$ cat src/rtl/cdb_arbiter.sv
// Common-data-bus arbiter: two per-requester skid FIFOs (ALU, memory) drained round-robin
// onto a single registered broadcast bus. Flush discards everything pending.
module cdb_arbiter #(
    parameter int unsigned TAG_W  = 3,
    parameter int unsigned DATA_W = 32,
    parameter int unsigned DEPTH  = 2
) (
    input  logic                         clk,
    input  logic                         rst,
    input  logic                         flush,
    input  logic                         alu_valid,
    input  logic [TAG_W-1:0]             alu_num,
    input  logic [DATA_W-1:0]            alu_value,
    output logic                         alu_ready,
    input  logic                         mem_valid,
    input  logic [TAG_W-1:0]             mem_num,
    input  logic [DATA_W-1:0]            mem_value,
    output logic                         mem_ready,
    output logic [TAG_W-1:0]             cdb_num,
    output logic [DATA_W-1:0]            cdb_value,
    output logic                         cdb_src,
    output logic [$clog2(DEPTH+1)-1:0]   alu_pending,
    output logic [$clog2(DEPTH+1)-1:0]   mem_pending
);

    localparam int unsigned CntW = $clog2(DEPTH + 1);
    localparam int unsigned PtrW = (DEPTH > 1) ? $clog2(DEPTH) : 1;

    // Index 0 = ALU, index 1 = memory unit; matches the cdb_src encoding.
    logic [TAG_W-1:0]  num_mem_q [2][DEPTH];
    logic [DATA_W-1:0] val_mem_q [2][DEPTH];
    logic [PtrW-1:0]   wr_ptr_q  [2];
    logic [PtrW-1:0]   rd_ptr_q  [2];
    logic [CntW-1:0]   cnt_q     [2];
    logic [CntW-1:0]   cnt_d     [2];

    logic              last_grant_q;
    logic [TAG_W-1:0]  cdb_num_q;
    logic [DATA_W-1:0] cdb_value_q;
    logic              cdb_src_q;

    logic              in_valid [2];
    logic [TAG_W-1:0]  in_num   [2];
    logic [DATA_W-1:0] in_value [2];
    logic [1:0]        ready;
    logic [1:0]        push;
    logic [1:0]        pop;
    logic [1:0]        nonempty;
    logic              grant;
    logic              grant_sel;
    logic [TAG_W-1:0]  head_num;
    logic [DATA_W-1:0] head_value;

    function automatic logic [PtrW-1:0] ptr_inc(input logic [PtrW-1:0] p);
        if (p == PtrW'(DEPTH - 1)) begin
            return '0;
        end
        return p + 1'b1;
    endfunction

    always_comb begin
        in_valid[0] = alu_valid;
        in_num[0]   = alu_num;
        in_value[0] = alu_value;
        in_valid[1] = mem_valid;
        in_num[1]   = mem_num;
        in_value[1] = mem_value;
    end

    always_comb begin
        ready    = '0;
        push     = '0;
        nonempty = '0;
        for (int r = 0; r < 2; r++) begin
            // Ready looks only at the registered count; a same-cycle pop never frees a slot.
            ready[r]    = cnt_q[r] < CntW'(DEPTH);
            push[r]     = in_valid[r] && ready[r] && (in_num[r] != '0) && !flush;
            nonempty[r] = cnt_q[r] != '0;
        end
        grant     = nonempty[0] || nonempty[1];
        grant_sel = (nonempty[0] && nonempty[1]) ? ~last_grant_q : nonempty[1];
        pop[0]    = grant && !grant_sel;
        pop[1]    = grant && grant_sel;
        for (int r = 0; r < 2; r++) begin
            cnt_d[r] = cnt_q[r] + CntW'(push[r]) - CntW'(pop[r]);
        end
        head_num   = num_mem_q[grant_sel][rd_ptr_q[grant_sel]];
        head_value = val_mem_q[grant_sel][rd_ptr_q[grant_sel]];
    end

    // Storage needs no reset: occupancy is tracked by the counters alone.
    always_ff @(posedge clk) begin
        for (int r = 0; r < 2; r++) begin
            if (push[r]) begin
                num_mem_q[r][wr_ptr_q[r]] <= in_num[r];
                val_mem_q[r][wr_ptr_q[r]] <= in_value[r];
            end
        end
    end

    always_ff @(posedge clk) begin
        if (rst) begin
            for (int r = 0; r < 2; r++) begin
                wr_ptr_q[r] <= '0;
                rd_ptr_q[r] <= '0;
                cnt_q[r]    <= '0;
            end
            last_grant_q <= 1'b1;
            cdb_num_q    <= '0;
            cdb_value_q  <= '0;
            cdb_src_q    <= 1'b0;
        end else if (flush) begin
            for (int r = 0; r < 2; r++) begin
                wr_ptr_q[r] <= '0;
                rd_ptr_q[r] <= '0;
                cnt_q[r]    <= '0;
            end
            cdb_num_q <= '0;
        end else begin
            for (int r = 0; r < 2; r++) begin
                if (push[r]) wr_ptr_q[r] <= ptr_inc(wr_ptr_q[r]);
                if (pop[r])  rd_ptr_q[r] <= ptr_inc(rd_ptr_q[r]);
                cnt_q[r] <= cnt_d[r];
            end
            if (grant) begin
                last_grant_q <= grant_sel;
                cdb_num_q    <= head_num;
                cdb_value_q  <= head_value;
                cdb_src_q    <= grant_sel;
            end else begin
                cdb_num_q <= '0;
            end
        end
    end

    assign alu_ready   = ready[0];
    assign mem_ready   = ready[1];
    assign alu_pending = cnt_q[0];
    assign mem_pending = cnt_q[1];
    assign cdb_num     = cdb_num_q;
    assign cdb_value   = cdb_value_q;
    assign cdb_src     = cdb_src_q;

endmodule

$ cat config.mk
export PLATFORM = ihp-sg13g2
export DESIGN_NAME = cdb_arbiter
export DESIGN_NICKNAME = d
export VERILOG_FILES = /design/src/rtl/cdb_arbiter.sv
export SDC_FILE = /design/constraint.sdc
export NUM_CORES = 1
export LEC_CHECK = 0
export BUFFER_PORTS_ARGS = -buffer_cell sg13g2_buf_2
export CAP_MARGIN = 20
export CORE_ASPECT_RATIO = 1.2
export CORE_MARGIN = 24
export CORE_UTILIZATION = 40
export CTS_CLUSTER_DIAMETER = 50
export DETAILED_ROUTE_END_ITERATION = 6
export PLACE_DENSITY = 0.6
export SYNTH_ARGS = -nofsm -noshare
export SYNTH_HDL_FRONTEND = slang
export SYNTH_SLANG_ARGS = --single-unit
export TNS_END_PERCENT = 5
$ cat constraint.sdc
create_clock -name clk -period 1.6 [get_ports clk]
set_input_delay 0.4 -clock clk [delete_from_list [all_inputs] [get_ports clk]]
set_output_delay 0.4 -clock clk [all_outputs]
set_load 0.03 [all_outputs]
==> reports/results.tsv, run 1 <==
metric	value	unit
WL Metal3	13000	um
Vias/cell	5.16	
die width	229	um
post-route clock period utilization	86.3	%
Total Wirelength	28600	um
H-Tree Depth	5	
aggregate global routing overflow	0	
DR iter-0 viols	168	
Yosys top cell area share	57.8	%
Metal4 WL	83	um
Peak VDD IR	0.0125	V
Critical Path Source Type	flop	
top cells by area in the synthesized netlist	dfrbpq_1 (58%), mux2_1 (19%), o21ai_1 (4.0%)	
design area	19500	um2
global placement routability congestion	0.488	
Die Y	265	um
top-level I/O count	117	
path type of the worst setup path	reg -> reg	
Post-CTS Setup Bufs	0	
initial antenna violation count	0	
DP Worst Slack	0.0623	ns
Crit Path Max Fanout	8	
Initial Util	41.0	%
DRT antenna net count	0	
worst setup margin	0.218	ns
Final Critical Period	1.38	ns
area of the core	38200	um2
Tapcells	0	
NumNets Final	1130	
library cells used by synthesis	36	
f_max	724	MHz
# DRC	0	
setup violators final	0	
Die Footprint	60600	um2
Yosys top cell by area	dfrbpq_1	
drt wl/cell	26.9	um
fraction of layout instances using a drive strength above 1	19.3	%
first-pass iteration count of the detailed router	4	
Worst Hold Class	in -> reg	
commonest cells after routing, fill and taps aside	dfrbpq_1 (185), tiehi (185), mux2_1 (167)	
Slew Viols, Final	0	
synthesized area	15700	um2
CP required	1.84	ns
FF-to-FF path depth	5	
row cnt	56	
PD cells	678	nW/um2
hpwl dp	22500	um
Rel. slew slack	89.7	%
Reg clk slew, reported paths	0.03	ns
worst slew pin tran	0.259	ns
max-cap violations	0	
Avg Cell Area, Syn	23.0	um2
Final Core Density	51.1	%
post_cts resized	0	
Worst Hold Depth	2	
TritonCTS clock tree	done	
CP Data Arrival Time	1.62	ns
overall routing resource usage	6.36	%
Metal2 Wirelength	15500	um
port bufs	116	
synth warn	1	
synthesis-to-finish area growth	24.6	%
post-synthesis sequential area ratio	57.8	%
first-pass GRT wire length	42900	um
number of global-route vias before repair	6079	
failing checks	max-fanout violations	
largest net degree at the start of global routing	17	
Antenna diodes	0	
Worst-Skew Late Latency	0.38	ns
clock tree buffer depth	3	
Tot Pwr	13.2	mW
critical path endpoint category	flop	
Num Clock Sinks	185	
via count	5465	
register bit total from synthesis	185	
clk_skew	0.0112	ns
setup_tns	0	ns
Root Buffer	buf_8	
status	finished, violations left	
Mapped Cells	682	
hold_buf cts	0	
RSZ-0062 raised after global routing	no	
pins over their fanout limit	1	
final hold violations	0	
leakage	1290	nW
CTS buffer count	49	
Placed Area	18000	um2
cells in the mapped netlist (all sizes together):
cell type	count
or2	5
nand2b	37
buf	53
dfrbpq	185
or3	1
a21oi	39
a21o	3
xor2	1
nor2b	33
nor3	8
nor4	5
a221oi	1
xnor2	1
tiehi	1
and3	2
nor2	9
nand2	4
inv	6
nand3	2
a22oi	3
and2	8
mux2	173
o21ai	69
nand3b	33
cell families (layout without fill, tap and decap cells):
| logic type | after synthesis | in the layout | share of synthesized area, % |
|---|---|---|---|
| flops | 185 | 185 | 57.8 |
| mux | 173 | 173 | 20.1 |
| simple gates | 147 | 147 | 9.44 |
| compound gates | 115 | 115 | 6.79 |
| buf+inv | 59 | 253 | 5.63 |
| xor+xnor | 2 | 2 | 0.185 |
| other cells | 1 | 185 | 0.0463 |
stage by stage:
step,cells,hold WS [ns]
2_1_floorplan,866,0.272
5_1_grt,1060,0.173
4_1_cts,1060,0.185
3_5_place_dp,1004,0.288
6_report,1060,0.221
3_3_place_gp,1004,0.285
state kept, by name, summed over array words and instances (netlist names):
register and flops:
val_mem_q 128, cdb_value 32, num_mem_q 12, cnt_q 4, cdb_num 3, rd_ptr_q 2
wr_ptr_q 2, cdb_src 1, last_grant_q 1
where the power goes:
group / switching (mW) / internal (mW)
registers: 0.270 / 7.34
logic: 0.409 / 0.795
clock network: 1.44 / 2.98
cell type report:
class,instances,area [um2]
tie,185,1340
timing repair buffer,191,1820
inverter,6,34.5
clock inverter,7,38.1
sequential,185,9060
fill,2135,18700
multi-input combinational,437,5720
clock buffer,49,1500
worst max-delay path: stages, from the launching register on:
cell      delay [ns]
dfrbpq_1        0.28
or2_1           0.22
nand2_2         0.23
buf_1           0.25
mux2_1          0.18
o21ai_1         0.09
layer usage:
metal	part of all wire, %	track usage (%)	up-vias
Metal5	0	0	-
Metal4	0.29	0	0
Metal3	45	10.6	18
Metal2	54	15.3	2336
Metal1	-	-	3111
final timing paths:
path                 startpoint          endpoint  slack, ns
setup reg to reg    cnt_q[0][3]      cdb_value[6]       0.22
hold / removal    mem_value[23]  val_mem_q[1][23]       0.22
setup / recovery    cnt_q[0][3]      cdb_value[6]       0.22
hold reg to reg    cdb_value[3]      cdb_value[3]       0.29
Note: power is estimated with default switching activity, not from simulation.
==> run 2, diff against run 1 <==
CORE_UTILIZATION = 58   (was 40)
PLACE_DENSITY = 0.83   (was 0.6)
==> run 2 against run 1 <==
  * The flow still finishes with violations (max-fanout violations)
  * Worst hold slack better by 0.0098 ns
  * Total power barely moved
  * Sequential cell count is the same
  * Die area fell by 25%
  * Cell count up 1.2%
  * Via count grew 4.4%
  * Core utilization rose by 24 points
  * Non-clock buffer count is 13 higher
  * Clock-buffer cell count is the same
  * Global-route usage up 2.0 points
  * Wire length shrank 2.5%
  * Largest power group unchanged
==> reports/results.tsv, run 2 (same netlist as run 1, synthesis figures left out) <==
metric	value	unit	change
Int Power	11.1	mW	about the same
Critical Path Source Type	flop		unchanged
R2R Path Start	cnt_q[0][3]		unchanged
Peak VDD IR	0.0178	V	was 0.0125 V
path type of the worst setup path	reg -> reg		unchanged
Switching Fraction	16.1	%	was 16.0%
# DRC	0		unchanged
RSZ-0062 raised after global routing	no		unchanged
worst slew pin tran	0.223	ns	was 0.259 ns
global placement routability congestion	0.537		was 0.488
WL Metal3	11800	um	was 13000 um
WHS Endpoint	val_mem_q[1][2]		was val_mem_q[1][23]
fraction of layout instances using a drive strength above 1	19.1	%	was 19.3%
drt wl/cell	26.0	um	was 26.9 um
final hold violations	0		unchanged
overall routing resource usage	8.32	%	was 6.36%
Vias/cell	5.32		was 5.16
Clock power frac	33.2	%	was 33.4%
sequential share of power	57.6	%	was 57.5%
row cnt	46		was 56
leakage	563	nW	was 1290 nW
Final Critical Period	1.29	ns	was 1.38 ns
Metal4 WL	730	um	was 83 um
initial antenna violation count	0		unchanged
Worst Hold Depth	2		unchanged
Antenna diodes	0		unchanged
Worst-Skew Late Latency	0.37	ns	was 0.38 ns
hpwl dp	21500	um	was 22500 um
post-route clock period utilization	80.5	%	was 86.3%
first-pass GRT wire length	42500	um	was 42900 um
Post-CTS Setup Bufs	0		unchanged
max-cap violations	0		unchanged
hold path start	mem_value[2]		was mem_value[23]
Worst R2R End	cdb_value[11]		was cdb_value[6]
placed cell count	1017		was 1004
DR iter-0 viols	241		was 168
number of global-route vias before repair	6214		was 6079
CTS buffer count	49		unchanged
critical path endpoint category	flop		unchanged
pins over their fanout limit	1		unchanged
top-level I/O count	117		unchanged
CP Data Arrival Time	1.53	ns	was 1.62 ns
Crit Path Max Fanout	8		unchanged
Reg clk slew, reported paths	0.03	ns	about the same
status	finished, violations left		unchanged
synthesis-to-finish area growth	24.8	%	was 24.6%
commonest cells after routing, fill and taps aside	dfrbpq_1 (185), tiehi (185), mux2_1 (167)		unchanged
Final Core Density	75.1	%	was 51.1%
CP required	1.84	ns	about the same
Combinational Power Share	9.2	%	was 9.1%
largest net degree at the start of global routing	17		unchanged
port bufs	116		unchanged
Net Sw Power	2.14	mW	was 2.12 mW
FF-to-FF path depth	6		was 5
non-filler cells, final	1073		was 1060
Metal2 Wirelength	15400	um	was 15500 um
setup_tns	0	ns	unchanged
via count	5704		was 5465
Root Buffer	buf_8		unchanged
first-pass iteration count of the detailed router	4		unchanged
Rel. slew slack	91.1	%	was 89.7%
hold_buf cts	0		unchanged
NumNets Final	1143		was 1130
Num Clock Sinks	185		unchanged
setup violators final	0		unchanged
TritonCTS clock tree	done		unchanged
f_max	777	MHz	was 724 MHz
max reg flops	128		unchanged
FF-to-FF setup slack	0.31	ns	was 0.22 ns
Die Footprint	45200	um2	was 60600 um2
post_cts resized	0		unchanged
failing checks	max-fanout violations		unchanged
clk_skew	0.00318	ns	was 0.0112 ns
Worst Hold Class	in -> reg		unchanged
H-Tree Depth	5		unchanged
Tapcells	0		unchanged
Total Wirelength	27800	um	was 28600 um
worst hold slack	0.231	ns	was 0.221 ns
DRT antenna net count	0		unchanged
Tot Pwr	13.2	mW	about the same
aggregate global routing overflow	0		unchanged
PD cells	677	nW/um2	was 678 nW/um2
die width	198	um	was 229 um
Initial Util	60.2	%	was 41.0%
clock tree buffer depth	3		unchanged
area of the core	26000	um2	was 38200 um2
Slew Viols, Final	0		unchanged
Die Y	228	um	was 265 um
[run 2: cell count changes in the layout (fill, tap and decap cells not counted)]
cell   previous run  this run
buf_2           125       131
buf_4             6         3
buf_1            50        63
buf_8            43        40
[run 2: power by group through the flow]
stage | clock network [mW] | registers (mW) | logic [mW]
2_1_floorplan | 0 | 7.59 | 0.973
3_3_place_gp | 0 | 7.66 | 1.17
3_5_place_dp | 0 | 7.68 | 1.20
4_1_cts | 4.44 | 7.64 | 1.21
5_1_grt | 4.64 | 7.70 | 1.33
6_report | 4.40 | 7.63 | 1.21
[run 2: per-layer routing]
layer	vias up	track usage (%)	part of all wire, %
Metal1	3141	-	-
Metal2	2467	21.2	55
Metal3	96	12.9	42
Metal4	0	0	2.6
Metal5	-	0	0
[run 2: worst max-delay path: stages (launching register included)]
cell	delay, ns
dfrbpq_1	0.25
or2_1	0.21
nand2_2	0.08
buf_2	0.15
buf_2	0.19
mux2_1	0.20
o21ai_1	0.08
[run 2: area by class of cell]
type / count / area [um2]
Sequential cell: 185 / 9060
Fill cell: 1023 / 6480
Multi-Input combinational cell: 437 / 5720
Timing Repair Buffer: 204 / 1850
Clock buffer: 49 / 1500
Tie cell: 185 / 1340
Clock inverter: 7 / 38.1
Inverter: 6 / 34.5
[run 2: worst max-delay path by stage]
stage / to / from
global route: cdb_value[4] / cnt_q[0][3]
detailed placement: val_mem_q[0][13] / flush
floorplan: val_mem_q[1][33] / flush
finish: cdb_value[11] / cnt_q[0][3]
CTS: cdb_value[4] / cnt_q[0][3]
global placement: val_mem_q[0][16] / flush
[run 2: stage by stage]
| step | setup slack [ns] | cell area, um2 |
|---|---|---|
| 6_report | 0.312 | 19600 |
| 2_1_floorplan | 0.289 | 17000 |
| 3_5_place_dp | 0.0825 | 18000 |
| 3_3_place_gp | 0.111 | 18000 |
| 5_1_grt | 0.173 | 19600 |
| 4_1_cts | 0.275 | 19600 |
==> run 3, diff against run 2 <==
CORE_UTILIZATION = 52   (was 58)
PLACE_DENSITY = 0.78   (was 0.83)
clock period = 1.11 ns   (was 1.6 ns; I/O delays follow)
==> run 3 against run 2 <==
  * The run ends with max-fanout violations, negative setup slack unresolved
  * Clock skew increased by 0.0060 ns
  * Design area grew 5.1%
  * Die area grew 8.9%
  * Critical path depth shrank 1
  * Critical endpoint is now num_mem_q[1][3]
  * Highest routed layer is now Metal5
==> reports/results.tsv, run 3 (same netlist as run 1, synthesis figures left out) <==
metric	value	unit	change
top-level I/O count	117		unchanged
Die Y	238	um	was 228 um
row cnt	49		was 46
failing checks	max-fanout violations, negative setup slack		was max-fanout violations
final hold violations	0		unchanged
Antenna diodes	0		unchanged
max reg flops	128		unchanged
Metal4 WL	471	um	was 730 um
die width	207	um	was 198 um
drt wl/cell	26.2	um	was 26.0 um
clock tree buffer depth	3		unchanged
Initial Util	53.4	%	was 60.2%
H-Tree Depth	5		unchanged
pins over their fanout limit	1		unchanged
via count	5788		was 5704
Multi-input gate area	5770	um2	was 5720 um2
FF-to-FF setup slack	-0.01	ns	was 0.31 ns
Die Footprint	49200	um2	was 45200 um2
commonest cells after routing, fill and taps aside	tiehi (185), dfrbpq_1 (183), mux2_1 (167)		was dfrbpq_1 (185), tiehi (185), mux2_1 (167)
number of global-route vias before repair	6257		was 6214
Metal2 Wirelength	16400	um	was 15400 um
Reg clk slew, reported paths	0.03	ns	about the same
CP required	1.36	ns	was 1.84 ns
first-pass GRT wire length	43800	um	was 42500 um
worst slew pin tran	0.216	ns	was 0.223 ns
overall routing resource usage	7.85	%	was 8.32%
hpwl dp	22700	um	was 21500 um
leading cell type in the layout, fill and taps excluded	tiehi		
Crit Path Max Fanout	7		was 8
non-filler cells, final	1107		was 1073
CTS buffer count	49		unchanged
Int Power	16.1	mW	was 11.1 mW
Root Buffer	buf_8		unchanged
leakage	720	nW	was 563 nW
critical path endpoint category	flop		unchanged
DR iter-0 viols	282		was 241
placed cell count	1037		was 1017
GRT busiest layer	Metal2		unchanged
Tapcells	0		unchanged
Clock power frac	33.0	%	was 33.2%
FF/Latch Area	9070	um2	was 9060 um2
Worst Hold Class	in -> reg		unchanged
Slew Viols, Final	0		unchanged
Num Clock Sinks	185		unchanged
fraction of layout instances using a drive strength above 1	23.5	%	was 19.1%
RSZ-0062 raised after global routing	yes		was no
area of the core	29300	um2	was 26000 um2
Switching Fraction	16.1	%	about the same
CP Cell Sequence	nor4_2 -> nor2b_2 -> buf_8 -> buf_2 -> mux2_2		was or2_1 -> nand2_2 -> buf_2 -> buf_2 -> mux2_1 -> o21ai_1
Final Critical Period	1.12	ns	was 1.29 ns
NumNets Final	1177		was 1143
Vias/cell	5.23		was 5.32
f_max	889	MHz	was 777 MHz
WL Metal3	12000	um	was 11800 um
first-pass iteration count of the detailed router	4		unchanged
initial antenna violation count	0		unchanged
Total Wirelength	29000	um	was 27800 um
setup violators final	9		was 0
Metal3 GRT Util	12.3	%	was 12.9%
post-route clock period utilization	101	%	was 80.5%
synthesis-to-finish area growth	31.2	%	was 24.8%
largest net degree at the start of global routing	17		unchanged
# DRC	0		unchanged
Critical Path Source Type	flop		unchanged
PD cells	933	nW/um2	was 677 nW/um2
DRT antenna net count	0		unchanged
GR Util Metal4	0	%	unchanged
port bufs	116		unchanged
max-cap violations	0		unchanged
Worst-Skew Late Latency	0.37	ns	about the same
path type of the worst setup path	reg -> reg		unchanged
Net Sw Power	3.09	mW	was 2.14 mW
CP Data Arrival Time	1.38	ns	was 1.53 ns
Peak VDD IR	0.00966	V	was 0.0178 V
setup_tns	-0.0635	ns	was 0 ns
# fillers	1287		was 1023
slowest stage delay, CP	0.21	ns	was 0.25 ns
global placement routability congestion	0.524		was 0.537
sequential share of power	57.3	%	was 57.6%
clk_skew	0.00917	ns	was 0.00318 ns
TritonCTS clock tree	done		unchanged
grt Metal2 use	19.8	%	was 21.2%
CP max-delay cell	nor4_2		was dfrbpq_1
status	finished, violations left		unchanged
hold_buf cts	0		unchanged
Rel. slew slack	91.4	%	was 91.1%
Combinational Power Share	9.7	%	was 9.2%
worst setup margin	-0.0149	ns	was 0.312 ns
aggregate global routing overflow	0		unchanged
-- run 3: changes by cell type in the layout (fill, tap and decap cells not counted), moves of 6 or more --
cell / change
buf_4: +6
buf_16: +7
buf_8: +23
buf_1: -10
buf_2: +8
-- run 3: area by class of cell --
cell class,count,share of cell area (%)
clock inverters,7,0.185
multi-input cells,437,28.1
clock buffers,49,7.31
repair buffers,238,13.6
tie cells,185,6.53
inverters,6,0.203
flip-flops and latches,185,44.1
-- run 3: final timing paths --
check,end,cells past startpoint,startpoint
min reg2reg,cdb_value[3],2,cdb_value[3]
min,val_mem_q[0][36],2,alu_value[4]
max,num_mem_q[1][3],5,cnt_q[0][3]
max reg2reg,num_mem_q[1][3],5,cnt_q[0][3]
-- run 3: routing by layer --
layer	vias to the layer above	part of all wire, %
Metal1	3211	-
Metal2	2502	57
Metal3	71	42
Metal4	4	1.6
Metal5	-	0.19
-- run 3: through the flow --
stage / util (%) / instance area (um2) / setup WS, ns / hold slack (ns) / power [mW]
after global routing: 70.1 / 20600 / -0.0891 / 0.0654 / 19.8
after global placement: 63.6 / 18700 / -0.166 / 0.286 / 12.8
after floorplan: - / 17000 / -0.0738 / 0.272 / 12.3
final: 70.1 / 20600 / -0.0149 / 0.102 / 19.2
after detailed placement: 63.6 / 18700 / -0.194 / 0.287 / 12.9
after CTS: 69.2 / 20300 / -0.00773 / 0.0653 / 19.2
-- run 3: worst max-delay path: cells and delay by family (launching register included) --
kind,cells,cell delay [ns]
and+or+nand+nor,2,0.42
buffers and inverters,2,0.21
DFF,1,0.20
muxes,1,0.17
-- run 3: repair_timing --
item	in CTS	in global routing
endpoints found under the hold margin	0	0
setup buffers	5	9
setup endpoints to repair	50	152
pin swaps	1	7
resized for setup	10	33
-- run 3: power by group through the flow --
| stage | clock network (mW) | registers, mW | logic [mW] |
|---|---|---|---|
| after CTS | 6.39 | 11.0 | 1.83 |
| after detailed placement | 0 | 11.1 | 1.81 |
| after global placement | 0 | 11.0 | 1.76 |
| final | 6.33 | 11.0 | 1.87 |
| after floorplan | 0 | 10.9 | 1.41 |
| after global routing | 6.71 | 11.1 | 2.03 |
